### src/rtl/usb_tx_serializer.sv
// Byte-to-bit feeder for the USB FS NRZI/bit-stuff encoder: PID, payload and optional
// inverted CRC16 are shifted out LSB-first on the encoder's bit/ack handshake.
module usb_tx_serializer #(
  parameter int MAX_PAYLOAD = 1023
) (
  input  logic       clk48,
  input  logic       reset,
  input  logic [7:0] in_data,
  input  logic       in_valid,
  input  logic       in_last,
  output logic       in_ready,
  input  logic       crc16_en,
  output logic       enc_start_txn,
  output logic       enc_bit,
  output logic       enc_last_bit,
  input  logic       enc_bit_ack,
  input  logic       enc_done,
  output logic       busy,
  output logic       err_underrun,
  output logic       err_overflow
);

  // WAIT_DONE shares DRAIN's encoding: DRAIN already holds last_bit until done.
  localparam logic [2:0] S_IDLE      = 3'd0;
  localparam logic [2:0] S_START     = 3'd1;
  localparam logic [2:0] S_DATA      = 3'd2;
  localparam logic [2:0] S_CRC_LO    = 3'd3;
  localparam logic [2:0] S_CRC_HI    = 3'd4;
  localparam logic [2:0] S_DRAIN     = 3'd5;
  localparam logic [2:0] S_WAIT_DONE = S_DRAIN;

  localparam logic [9:0]  MAX_CNT  = 10'(MAX_PAYLOAD);
  localparam logic [15:0] CRC_INIT = 16'hFFFF;

  logic [2:0]  state_q, state_d;
  logic [7:0]  shift_q, shift_d;
  logic [2:0]  bit_idx_q, bit_idx_d;
  logic [15:0] crc_q, crc_d;
  logic        crc_en_q, crc_en_d;
  logic        last_q, last_d;
  logic        pid_q, pid_d;
  logic [9:0]  byte_cnt_q, byte_cnt_d;
  logic        enc_bit_q, enc_bit_d;
  logic        busy_q, busy_d;
  logic        err_underrun_q, err_underrun_d;
  logic        err_overflow_q, err_overflow_d;
  logic        in_ready_c;
  logic [15:0] crc_nx;

  function automatic logic [15:0] crc16_step(input logic [15:0] c, input logic b);
    logic fb;
    fb = c[0] ^ b;
    return (c >> 1) ^ (fb ? 16'hA001 : 16'h0000);
  endfunction

  always_comb begin
    state_d        = state_q;
    shift_d        = shift_q;
    bit_idx_d      = bit_idx_q;
    crc_d          = crc_q;
    crc_en_d       = crc_en_q;
    last_d         = last_q;
    pid_d          = pid_q;
    byte_cnt_d     = byte_cnt_q;
    enc_bit_d      = enc_bit_q;
    busy_d         = busy_q;
    err_underrun_d = err_underrun_q;
    err_overflow_d = err_overflow_q;
    in_ready_c     = 1'b0;
    // The PID is sent but never folded into the CRC.
    crc_nx         = pid_q ? crc_q : crc16_step(crc_q, shift_q[bit_idx_q]);

    case (state_q)
      S_IDLE: begin
        if (in_valid) begin
          in_ready_c     = 1'b1;
          shift_d        = in_data;
          last_d         = in_last;
          pid_d          = 1'b1;
          crc_en_d       = crc16_en;
          crc_d          = CRC_INIT;
          byte_cnt_d     = 10'd0;
          err_underrun_d = 1'b0;
          err_overflow_d = 1'b0;
          busy_d         = 1'b1;
          state_d        = S_START;
        end
      end

      S_START: begin
        enc_bit_d = shift_q[0];
        bit_idx_d = 3'd0;
        state_d   = S_DATA;
      end

      S_DATA: begin
        if (enc_bit_ack) begin
          crc_d = crc_nx;
          if (bit_idx_q != 3'd7) begin
            bit_idx_d = bit_idx_q + 3'd1;
            enc_bit_d = shift_q[bit_idx_q + 3'd1];
          end else if (last_q || (in_valid && byte_cnt_q == MAX_CNT)) begin
            err_overflow_d = err_overflow_q | ~last_q;
            if (crc_en_q) begin
              shift_d   = ~crc_nx[7:0];
              bit_idx_d = 3'd0;
              enc_bit_d = ~crc_nx[0];
              state_d   = S_CRC_LO;
            end else begin
              state_d = S_DRAIN;
            end
          end else if (in_valid) begin
            in_ready_c = 1'b1;
            shift_d    = in_data;
            last_d     = in_last;
            pid_d      = 1'b0;
            byte_cnt_d = byte_cnt_q + 10'd1;
            bit_idx_d  = 3'd0;
            enc_bit_d  = in_data[0];
          end else begin
            err_underrun_d = 1'b1;
            state_d        = S_DRAIN;
          end
        end
      end

      S_CRC_LO: begin
        if (enc_bit_ack) begin
          if (bit_idx_q != 3'd7) begin
            bit_idx_d = bit_idx_q + 3'd1;
            enc_bit_d = shift_q[bit_idx_q + 3'd1];
          end else begin
            shift_d   = ~crc_q[15:8];
            bit_idx_d = 3'd0;
            enc_bit_d = ~crc_q[8];
            state_d   = S_CRC_HI;
          end
        end
      end

      S_CRC_HI: begin
        if (enc_bit_ack) begin
          if (bit_idx_q != 3'd7) begin
            bit_idx_d = bit_idx_q + 3'd1;
            enc_bit_d = shift_q[bit_idx_q + 3'd1];
          end else begin
            state_d = S_DRAIN;
          end
        end
      end

      S_WAIT_DONE: begin
        if (enc_done) begin
          busy_d  = 1'b0;
          crc_d   = CRC_INIT;
          state_d = S_IDLE;
        end
      end

      default: state_d = S_IDLE;
    endcase
  end

  always_ff @(posedge clk48) begin
    if (!reset) begin
      state_q        <= S_IDLE;
      shift_q        <= 8'h00;
      bit_idx_q      <= 3'd0;
      crc_q          <= CRC_INIT;
      crc_en_q       <= 1'b0;
      last_q         <= 1'b0;
      pid_q          <= 1'b0;
      byte_cnt_q     <= 10'd0;
      enc_bit_q      <= 1'b0;
      busy_q         <= 1'b0;
      err_underrun_q <= 1'b0;
      err_overflow_q <= 1'b0;
    end else begin
      state_q        <= state_d;
      shift_q        <= shift_d;
      bit_idx_q      <= bit_idx_d;
      crc_q          <= crc_d;
      crc_en_q       <= crc_en_d;
      last_q         <= last_d;
      pid_q          <= pid_d;
      byte_cnt_q     <= byte_cnt_d;
      enc_bit_q      <= enc_bit_d;
      busy_q         <= busy_d;
      err_underrun_q <= err_underrun_d;
      err_overflow_q <= err_overflow_d;
    end
  end

  assign in_ready      = in_ready_c & reset;
  assign enc_start_txn = (state_q == S_START);
  assign enc_last_bit  = (state_q == S_DRAIN);
  assign enc_bit       = enc_bit_q;
  assign busy          = busy_q;
  assign err_underrun  = err_underrun_q;
  assign err_overflow  = err_overflow_q;

endmodule
### config.mk
export PLATFORM = asap7
export DESIGN_NAME = usb_tx_serializer
export DESIGN_NICKNAME = d
export VERILOG_FILES = /design/src/rtl/usb_tx_serializer.sv
export SDC_FILE = /design/constraint.sdc
export NUM_CORES = 1
export LEC_CHECK = 0
export ABC_AREA = 1
export BUFFER_PORTS_ARGS = -buffer_cell BUFx2_ASAP7_75t_R
export CORE_MARGIN = 2
export CORE_UTILIZATION = 55
export CORNER = WC
export CTS_CLUSTER_DIAMETER = 50
export DETAILED_ROUTE_END_ITERATION = 8
export GPL_ROUTABILITY_DRIVEN = 0
export GPL_TIMING_DRIVEN = 0
export HOLD_SLACK_MARGIN = 12.0
export PLACE_DENSITY = 0.85
export SKIP_CTS_REPAIR_TIMING = 1
export SYNTH_ARGS = -nofsm -noshare
export SYNTH_HDL_FRONTEND = slang
export SYNTH_SLANG_ARGS = --single-unit
export TNS_END_PERCENT = 30
### constraint.sdc
# times in ps, capacitances in fF
create_clock -name clk48 -period 650 [get_ports clk48]
set_clock_uncertainty 10 [all_clocks]
set_input_delay 65 -clock clk48 [delete_from_list [all_inputs] [get_ports clk48]]
set_output_delay 65 -clock clk48 [all_outputs]
set_load 1 [all_outputs]
# --- Yosys cells after proc, flatten, opt, wreduce, memory -nomap -nowiden ---
# Cells that the tools add are included.
totals:
  regBits: 47
  output_inout_bits: 7
  elab_cells: 153
classes:
  n_addsub: 2
  n_lt_le_gt_ge: 2
  n_eq_ne: 25
  n_mux: 83
  n_bitwise: 9
  reduce_logical: 19
op_table:
  columns: ["op", "count"]
  rows:
  - ["16-bit two-way mux", 5]
  - ["3-bit two-way mux", 20]
  - ["8-bit two-way mux", 7]
  - ["10-bit two-way mux", 5]
  - ["16-bit one-hot mux with 3 select lines", 1]
  - ["1-bit two-way mux", 32]
  - ["2-bit != test (second input constant)", 13]
  - ["8-bit one-hot mux with 3 select lines", 1]
  - ["10-bit one-hot mux with 2 select lines", 1]
  - ["3-bit one-hot mux with 6 select lines", 1]
  - ["6-bit AND reduction", 3]
  - ["8-bit inverter", 2]
  - ["15-bit by 16-bit bitwise XOR with 16-bit output", 1]
  - ["1-bit one-hot mux with 2 select lines", 6]
  - ["3-bit one-hot mux with 4 select lines", 1]
  - ["10-bit by 1-bit adder with 10-bit output (second input constant)", 1]
  - ["10-bit == test (second input constant)", 1]
  - ["5-bit AND reduction", 2]
  - ["3-bit != test (second input constant)", 3]
  - ["9-bit AND reduction", 1]
  - ["3-bit by 4-bit less-than comparator with 1-bit output (second input constant)", 2]
  - ["4-bit != test (second input constant)", 2]
  - ["4-bit AND reduction", 2]
  - ["7-bit AND reduction", 1]
  - ["other kinds (19)", 26]

# --- Longest topological paths before layout ---
# Gate-level depths: netlist of the first run.
depth:
  ltp_word: 12
  ltp_mapped: 13

# --- Worst setup path before layout of the first run ---
# Ideal clock, no wire load.
synth_timing:
  path_type: "register -> register"
  startpoint: "register bit_idx_q[2]"
  endpoint: "register byte_cnt_q[7]"
  t_arrival_ps: 433.2
  t_required_ps: 613.1
  path_slack_ps: 179.9
  path_stages_with_launch: 12
  synth_period_minus_slack_ps: 470.1
  path_cell_list: "DFFHQNx1 INVx2 AND3x1 INVx1 AO21x2 NOR2x2 NAND2x2 NOR2x2 BUFx6f AND3x4 OA211x2 BUFx6f"
synth_via:
  elab_chain_cells: 3
synth_lines:
  columns: ["element", "line_no", "rtl"]
  rows:
  - ["from (decl)", "37", "logic [2:0] bit_idx_q, bit_idx_d;"]
  - ["from (signal assigned)", "181", "bit_idx_q <= bit_idx_d;"]
  - ["3-bit != test", "99", "if (bit_idx_q != 3'd7) begin"]
  - ["2-bit != test (no source line)", null, null]
  - ["6-bit AND reduction (no source line)", null, null]
  - ["to (signal assigned)", "186", "byte_cnt_q <= byte_cnt_d;"]
  - ["to (decl)", "42", "logic [9:0] byte_cnt_q, byte_cnt_d;"]
# Every way passes these cells.
# A chain may end at the register's enable or synchronous reset.

# --- Worst setup path after layout of the first run ---
layout_timing:
  startpoint: "register bit_idx_q[2]"
  endpoint: "output in_ready"
layout_via:
  elab_chain_cells: 5
layout_lines:
  columns: ["element", "line_no", "rtl"]
  rows:
  - ["3-bit != test", "99", null]
  - ["1-bit two-way mux", "99", null]
  - ["1-bit two-way mux", "97", "if (enc_bit_ack) begin"]
  - ["1-bit one-hot mux with 2 select lines", "73", "case (state_q)"]
  - ["1-bit bitwise AND", "194", "assign in_ready = in_ready_c & reset;"]
  - ["to (decl)", "11", "output logic in_ready,"]
# Every way passes these cells.

==> results of run 1 <==
## tightest hold or removal path: stages
cell and delay, ps:
BUFx2 35, OA21x2 30, OA21x2 22
## routing by layer
layer	vias to the layer above	wire, µm	GRT usage, %
M1	1380	-	-
M4	50	79	1.26
M7	-	0	0
M2	1799	313	13.1
M6	0	0	0
M3	200	461	13.4
M5	0	43	2.60
## layout make-up
type | instances | area share (%)
Multi-Input combinational cell | 272 | 54.7
Sequential cell | 47 | 27.1
Inverter | 56 | 5.16
Buffer | 23 | 4.44
Tap cell | 66 | 3.80
Timing Repair Buffer | 21 | 3.02
Clock inverter | 3 | 1.07
Clock buffer | 5 | 0.720
## worst min path at each step
stage	cells after the start	to	startpoint	slack, ps
after detailed placement	1	byte_cnt_q[6]	byte_cnt_q[6]	75
after floorplan	1	byte_cnt_q[6]	byte_cnt_q[6]	72
after global placement	1	byte_cnt_q[1]	byte_cnt_q[1]	75
after CTS	3	shift_q[2]	reset	16
after global routing	3	shift_q[2]	reset	13
final	3	shift_q[2]	reset	17
## cell usage in the layout (no fill, tap or decap), types with 2 or more instances in the layout
cell type / count
AND3x1: 20
OAI21x1: 14
OA211x2: 6
NAND2x1: 23
AND2x2: 14
BUFx6f: 6
NAND2x2: 2
XOR2x2: 2
NAND3x1: 3
BUFx2: 36
INVx2: 9
OR3x1: 20
AND3x4: 2
NOR2x1: 44
NOR2x2: 6
AO21x1: 39
OA21x2: 26
DFFHQNx1: 47
AOI211x1: 4
AO32x1: 8
INVx1: 46
AOI21x1: 31
BUFx3: 6
## registers in the layout, indices dropped and copies added, names as in the netlist
name	flops
pid_q	1
shift_q	8
enc_bit	1
crc_en_q	1
crc_q	16
byte_cnt_q	10
err_overflow	1
state_q	3
err_underrun	1
busy	1
last_q	1
bit_idx_q	3
## where the power goes
part           switching [mW]  leakage (nW)  total [mW]  internal [mW]
combinational           0.151           447       0.277          0.125
sequential             0.0270           137       0.140          0.113
clock                  0.0254          10.5      0.0347        0.00930
## stage by stage
| stage | util [%] | power (mW) |
|---|---|---|
| finish | 62.6 | 0.451 |
| global route | 62.6 | 0.470 |
| CTS | 62.6 | 0.450 |
| detailed placement | 61.5 | 0.417 |
| global placement | 61.5 | 0.413 |
| floorplan | - | 0.384 |
## logic make-up (layout without fill, tap and decap cells)
kind of cell / after synthesis / in the layout / synth area share, %
buffers and inverters: 79 / 108 / 10.5
xor gates and xnor gates: 4 / 4 / 1.42
and+or+nand+nor: 136 / 136 / 27.8
DFF: 47 / 47 / 29.6
AOI/OAI and AO/OA: 132 / 132 / 30.7
==> metrics.md, run 1 <==
| Metric | Value |
|---|---|
| Total grt overflow | 0 |
| Worst EP required | 575 ps |
| Final Critical Period | 616 ps |
| Mapped cell area | 46.3 µm² |
| Max Freq | 1620 MHz |
| DP Worst Slack | 139 ps |
| Layout area overhead | 9.42% |
| Pleak | 594 nW |
| Largest net degree at the start of global routing | 18 |
| Instance count on the critical path | 10 |
| Reg area | 13.7 µm² |
| Fin Hold WS | 17.5 ps |
| Asr flop ratio synth | 0% |
| Count of pins over their slew limit | 0 |
| Iter 0 DRT Violations | 120 |
| Port Buffers | 21 |
| Post-route cell area | 50.6 µm² |
| Final ANT Viol Nets | 0 |
| Row Count | 33 |
| Crit end category | primary output |
| First-pass GRT wire length | 1.49 mm |
| Post-synthesis area per instance | 0.116 µm² |
| DR WL/cell | approximately 1.8 µm |
| DPL Wire Length | 699 µm |
| Post-synthesis cell type count | 33 |
| CTS clock-pin slew for the worst setup and hold paths | 80 ps |
| Synth Flop Type | DFFHQNx1 |
| Share of cells above drive strength 1 | 28.6% |
| Filler cell count | approximately 420 |
| Seq/Total Area, Yosys | between 20 and 30% |
| Least-Margin Pin Slew | roughly 110 ps |
| Clock Tree Buf Depth | 2 |
| Crit-path max cell delay | approximately 130 ps |
| Core area | 80.8 µm² |
| R2r setup slk | 125 ps |
| Dominant cell by count in the synthesized netlist | DFFHQNx1 |
| Root Driver | BUFx2 |
| Worst setup endpoint | in_ready |
| Crit share post-route | a little over nine tenths |
| Slowest cell on crit path | DFFHQNx1 |
| Critical path startpoint category | register |
| Final Hold Fails | 0 |
| Leading area contributor after synthesis | DFFHQNx1 |
| CTS tree | built |
| Initial Util | 57.2% |
| Die height | between 10 and 15 µm |
| RSZ-0062 raised after global routing | no |
| CP max FO | 10 |
| Final wirelength | 898 µm |
| Synth top cells by count | DFFHQNx1 (47), INVx1 (46), NOR2x1 (44) |
| R2r endpoint | shift_q[1] |
| CP startpoint | bit_idx_q[2] |
| IO Pins | 22 |
| Vias in the first global route | around 3300 |
| Number of buffers created by CTS | 5 |
| PwrDens | 8910 mW/mm² |
| Post-route setup slack | 33.8 ps |
| CP Buf/Inv Count | 4 |
| Final setup violating endpoints | 0 |
| DP Area | 49.7 µm² |
| #FFs+latches synth | 47 |
| Status | finished clean |
| Diode count | 0 |
| Total GRT Usage | about 6.3% |
| Die width | between 10 and 15 µm |
| Crit path cell chain | INVx2, AND3x1, INVx1, AO21x2, NOR2x2, NAND2x2, NOR2x2, BUFx6f, AND2x2, BUFx2 |
| Critical Path AT | ~540 ps |
| Reg2reg start | state_q[0] |
| Post-Layout Cell Count | 493 |
| Total number of vias | around 3400 |
| Final net count | 441 |
| Max-cap viol count | 0 |
| Ranking of synthesized cells by area | DFFHQNx1 (30%), NOR2x1 (8.3%), AOI21x1 (7.8%) |
| Critical path class | register to primary output |
| Crit path top cell by count | NOR2x2 |
| Cell count after synthesis | 398 |
| Worst Reg-to-Reg Cells | 9 |
| Residual DRC count | 0 |
| YS warnings | 1 |
| Cell count after placement | ~490 |
| Final TNS setup | 0 ps |
| Largest delay contributor family on the critical path | simple AND/OR/NAND/NOR gates |
| 1st-pass router iterations | 2 |
| Die ar. | about 170 µm² |
| Worst hold path class | primary input to register |
| Multi-input gate area | 27.7 µm² |
| Clock sink count | 47 |
| Yosys top cell area share | 29.6% |
| Worst skew pair latency | between 90 and 100 ps |
| Via-to-Cell Ratio | 6.96 |
| Peak supply drop | 2680 µV |
| H-Tree Depth | 2 |
| Relative slew slack | around 67% |
| Post-Synthesis Net Count | 413 |
Note: power is estimated with default switching activity, not from simulation.
==> run 2: changes to the inputs <==
--- a/config.mk
+++ b/config.mk
@@ -15,7 +15,7 @@
 export GPL_ROUTABILITY_DRIVEN = 0
 export GPL_TIMING_DRIVEN = 0
 export HOLD_SLACK_MARGIN = 12.0
-export PLACE_DENSITY = 0.85
+export PLACE_DENSITY = 0.86
 export SKIP_CTS_REPAIR_TIMING = 1
 export SYNTH_ARGS = -nofsm -noshare
 export SYNTH_HDL_FRONTEND = slang
==> metrics.md, run 2 (synthesis results as in run 1) <==
| Metric | Value |
|---|---|
| H-Tree Depth | 2 |
| Clock power frac | 8.0% |
| Max-cap viol count | 0 |
| Cell count after placement | 485 |
| Final wirelength | 899 µm |
| First-pass GRT wire length | 1.51 mm |
| Combinational power share | ~61% |
| Count of pins over their slew limit | 0 |
| Post-route cell area | just over 50 µm² |
| Slowest cell on crit path | DFFHQNx1 |
| Commonest non-fill, non-tap cell in the layout | DFFHQNx1 |
| Die height | 13.2 µm |
| Fin Hold WS | 25.0 ps |
| Clock sink count | 47 |
| Row Count | 33 |
| Post-Layout Cell Count | slightly below 500 |
| Diode count | 0 |
| Total number of vias | 3509 |
| Via-to-Cell Ratio | 7.12 |
| Critical path class | register to primary output |
| Total grt overflow | 0 |
| Clock Tree Buf Depth | 2 |
| Crit path cell chain | INVx2, AND3x1, INVx1, AO21x2, NOR2x2, NAND2x2, NOR2x2, BUFx6f, AND2x2, BUFx2 |
| Top reg by flops | crc_q |
| Max Freq | 1640 MHz |
| Relative slew slack | 65.7% |
| DRT M2 WL | 320 µm |
| Final ANT Viol Nets | 0 |
| Most used cells in the layout excluding fill and tap cells | DFFHQNx1 (47), INVx1 (46), NOR2x1 (44) |
| CTS clock-pin slew for the worst setup and hold paths | around 67 ps |
| Vias in the first global route | 3320 |
| 1st-pass router iterations | 3 |
| Least-Margin Pin Slew | 110 ps |
| Crit share post-route | about 94% |
| Final Critical Period | roughly 610 ps |
| M4 WL post-DR | 65 µm |
| Status | finished clean |
| DP Area | 49.7 µm² |
| Worst skew pair latency | 87 ps |
| Die ar. | 173 µm² |
| Post-route setup slack | 41.7 ps |
| Crit-path max cell delay | 124 ps |
| Sw Share | approximately 44% |
| Worst EP required | 575 ps |
| Initial Util | 57.2% |
| Max reg flops | 16 |
| Critical path startpoint category | register |
| Critical Path AT | 533 ps |
| Biggest regs | crc_q x16, byte_cnt_q x10, shift_q x8 |
| Residual DRC count | 0 |
| PwrDens | 8960 mW/mm² |
| Peak supply drop | 2800 µV |
| Largest net degree at the start of global routing | 15 |
| Core area | 80.8 µm² |
| M3 WL | 470 µm |
| IO Pins | 22 |
| Layout area overhead | 9.11% |
| DPL Wire Length | 707 µm |
| Pleak | 596 nW |
| Iter 0 DRT Violations | 71 |
| CP max FO | 10 |
| Final setup violating endpoints | 0 |
| Crit path top cell by count | NOR2x2 |
| Final Hold Fails | 0 |
| Port Buffers | 21 |
| RSZ-0062 raised after global routing | no |
| Share of cells above drive strength 1 | between 20% and 30% |
| Final net count | 441 |
| Crit end category | primary output |
| Worst hold path class | primary input to register |
| Die width | 13.2 µm |
| DR WL/cell | 1.82 µm |
| NetSw | 0.200 mW |
| Final TNS setup | 0 ps |
| CTS tree | built |
| Root Driver | BUFx2 |
| Number of buffers created by CTS | 5 |
| DP Worst Slack | 144 ps |
| Seq pwr share | 31.0% |
| Internal power | 0.251 mW |
| Total GRT Usage | 6.36% |
## run 2: cell types whose count changed in the layout (fill, tap and decap cells not counted), sizes merged
cell	before	now
BUF	49	51
INV	58	57
CKINVDC	1	0
## run 2: path summary, 6_finish.rpt
kind | from | endpoint | slack (ps) | cells after the start
max | bit_idx_q[2] | in_ready | 42 | 10
min | reset | shift_q[2] | 25 | 3
max reg2reg | bit_idx_q[2] | byte_cnt_q[7] | 131 | 11
min reg2reg | byte_cnt_q[1] | byte_cnt_q[1] | 75 | 1
## run 2: layout make-up
class                      instances  area, µm²
sequential                        47       13.7
clock inverter                     1     0.0729
clock buffer                       7      0.685
tap                               66       1.92
inverter                          56       2.61
buffer                            23       2.25
fill                             440       30.4
multi-input combinational        272       27.7
timing repair buffer              21       1.53
## run 2: per-stage QoR
stage               total power [mW]  utilization (%)
floorplan                      0.384                -
global placement               0.413             61.5
detailed placement             0.417             61.5
CTS                            0.451             62.4
global route                   0.471             62.4
finish                         0.452             62.4
## run 2: critical path: cells and delay by family, from the launching register on
kind	cells	cell delay [ps]
flip-flops	1	124
AND/OR/NAND/NOR	5	145
AO/OA/AOI/OAI	1	46
buffers and inverters	4	128
## run 2: metal layers
layer,global-route usage [%],up-vias,part of all wire [%]
M2,13.1,1879,36
M3,13.6,203,52
M5,2.35,0,4.7
M4,1.57,47,7.2
M1,-,1380,-
M6,0,0,0
M7,0,-,0
## run 2: power groups by stage
stage	clock, mW	combinational [mW]	sequential (mW)
2_1_floorplan	0	0.245	0.138
3_3_place_gp	0	0.270	0.143
3_5_place_dp	0	0.274	0.143
4_1_cts	0.0365	0.275	0.140
5_1_grt	0.0387	0.290	0.142
6_report	0.0361	0.276	0.140
==> run 3: changes to the inputs <==
--- a/config.mk
+++ b/config.mk
@@ -10,12 +10,13 @@
 export CORE_MARGIN = 2
 export CORE_UTILIZATION = 55
 export CORNER = WC
+export CTS_BUF_LIST = BUFx4_ASAP7_75t_R BUFx8_ASAP7_75t_R
 export CTS_CLUSTER_DIAMETER = 50
 export DETAILED_ROUTE_END_ITERATION = 8
 export GPL_ROUTABILITY_DRIVEN = 0
 export GPL_TIMING_DRIVEN = 0
 export HOLD_SLACK_MARGIN = 12.0
-export PLACE_DENSITY = 0.86
+export PLACE_DENSITY_LB_ADDON = 0.12
 export SKIP_CTS_REPAIR_TIMING = 1
 export SYNTH_ARGS = -nofsm -noshare
 export SYNTH_HDL_FRONTEND = slang
==> metrics.md, run 3 (synthesis results as in run 1) <==
| Metric | Value |
|---|---|
| Most used cells in the layout excluding fill and tap cells | DFFHQNx1 (47), INVx1 (46), NOR2x1 (44) |
| CTS clock-pin slew for the worst setup and hold paths | roughly 42 ps |
| Diode count | 0 |
| WHS Endpoint | shift_q[2] |
| Max-cap viol count | 0 |
| Worst skew pair latency | 83 ps |
| R2r setup slk | 132 ps |
| Port Buffers | 21 |
| Filler cell count | 464 |
| Hold Path Depth | 3 |
| DPL Wire Length | slightly above 700 µm |
| 1st-pass router iterations | 4 |
| Initial Util | 57.2% |
| Root Driver | BUFx4 |
| Biggest regs | crc_q x16, byte_cnt_q x10, shift_q x8 |
| Max Freq | 1690 MHz |
| Final Hold Fails | 0 |
| Layout area overhead | 9.11% |
| Multi-input gate area | between 20 and 30 µm² |
| Commonest non-fill, non-tap cell in the layout | DFFHQNx1 |
| Via-to-Cell Ratio | just under 7 |
| Crit share post-route | 90.9% |
| Critical Path AT | 516 ps |
| R2r endpoint | bit_idx_q[0] |
| Top reg by flops | crc_q |
| Least-Margin Pin Slew | 107 ps |
| Final setup violating endpoints | 0 |
| Clock Tree Buf Depth | 2 |
| Worst hold path class | primary input to register |
| Peak supply drop | 2580 µV |
| Total grt overflow | 0 |
| DRT M2 WL | 368 µm |
| First-pass GRT wire length | 1.49 mm |
| Clock sink count | between 40 and 50 |
| HP Start | reset |
| Final net count | 441 |
| H-Tree Depth | 2 |
| Max reg flops | 16 |
| Row Count | 33 |
| Final ANT Viol Nets | 0 |
| M4 WL post-DR | 59 µm |
| Core area | slightly above 80 µm² |
| Count of pins over their slew limit | 0 |
| CTS tree | built |
| Worst EP required | around 580 ps |
| Fin Hold WS | roughly 33 ps |
| Die ar. | 173 µm² |
| PwrDens | 8940 mW/mm² |
| Final wirelength | 907 µm |
| RSZ-0062 raised after global routing | no |
| Iter 0 DRT Violations | 50 |
| Share of cells above drive strength 1 | between 20% and 30% |
| Number of buffers created by CTS | 5 |
| Crit end category | primary output |
| Residual DRC count | 0 |
| Die width | 13.2 µm |
| IO Pins | 22 |
| Relative slew slack | 66.5% |
| Total number of vias | 3389 |
| M3 WL | about 450 µm |
| Final Critical Period | 591 ps |
| CP max FO | 10 |
| Critical path startpoint category | register |
| Reg area | 13.7 µm² |
| Worst Reg-to-Reg Cells | 10 |
| Reg2reg start | state_q[0] |
| Die height | 13.2 µm |
| Final TNS setup | 0 ps |
| Largest net degree at the start of global routing | 15 |
| Vias in the first global route | 3202 |
| Critical path class | register to primary output |
| Pleak | 596 nW |
| Status | finished clean |
| Total GRT Usage | 6.36% |
| DR WL/cell | 1.84 µm |
==> run 3: cell count changes in the layout (fill, tap and decap cells not counted) <==
cell and change:
BUFx2 -5, BUFx10 -1, INVx2 +1, INVx4 +1, BUFx4 +6, INVx3 -1
BUFx4f -1
==> run 3: worst max-delay path by stage <==
stage	slack, ps	start	endpoint	cells after the start
6_report	59	bit_idx_q[2]	in_ready	10
2_1_floorplan	180	bit_idx_q[2]	byte_cnt_q[7]	11
3_3_place_gp	143	state_q[0]	bit_idx_q[0]	10
5_1_grt	39	bit_idx_q[2]	in_ready	10
3_5_place_dp	139	state_q[0]	bit_idx_q[0]	10
4_1_cts	57	bit_idx_q[2]	in_ready	10
==> run 3: where the power goes <==
| part | internal [mW] | switching [mW] | total (mW) |
|---|---|---|---|
| logic | 0.125 | 0.151 | 0.276 |
| clock network | 0.0140 | 0.0222 | 0.0362 |
| registers | 0.113 | 0.0264 | 0.139 |
==> run 3: final cells by class <==
type | instances | area share [%]
plain buffers | 23 | 4.45
clock buffers | 6 | 1.21
clock inverters | 2 | 0.289
inverters | 56 | 5.17
multi-input cells | 272 | 54.9
flip-flops and latches | 47 | 27.2
well taps | 66 | 3.81
repair buffers | 21 | 3.03
==> run 3: per-stage QoR <==
| step | cells | instance area (µm²) | power, mW | utilization (%) | worst slack, ps |
|---|---|---|---|---|---|
| floorplan | 398 | 46.3 | 0.384 | - | 180 |
| CTS | 493 | 50.5 | 0.452 | 62.4 | 57.3 |
| finish | 493 | 50.5 | 0.451 | 62.4 | 58.9 |
| global placement | 485 | 49.7 | 0.416 | 61.5 | 143 |
| detailed placement | 485 | 49.7 | 0.417 | 61.5 | 139 |
| global route | 493 | 50.5 | 0.470 | 62.4 | 38.9 |
==> run 3: metal layers <==
layer | part of all wire, % | up-vias | track usage, %
M4 | 6.5 | 27 | 1.28
M7 | 0 | - | 0
M6 | 0 | 0 | 0
M2 | 41 | 1832 | 14.5
M5 | 2.9 | 0 | 1.68
M3 | 50 | 149 | 13.2
M1 | - | 1381 | -
==> run 3: critical path: stages (launching register included) <==
cell      delay [ps]
DFFHQNx1         114
INVx2             47
AND3x1            45
INVx1             16
AO21x2            47
NOR2x2            25
NAND2x2           21
NOR2x2            19
BUFx6f            35
AND2x2            33
BUFx2             27
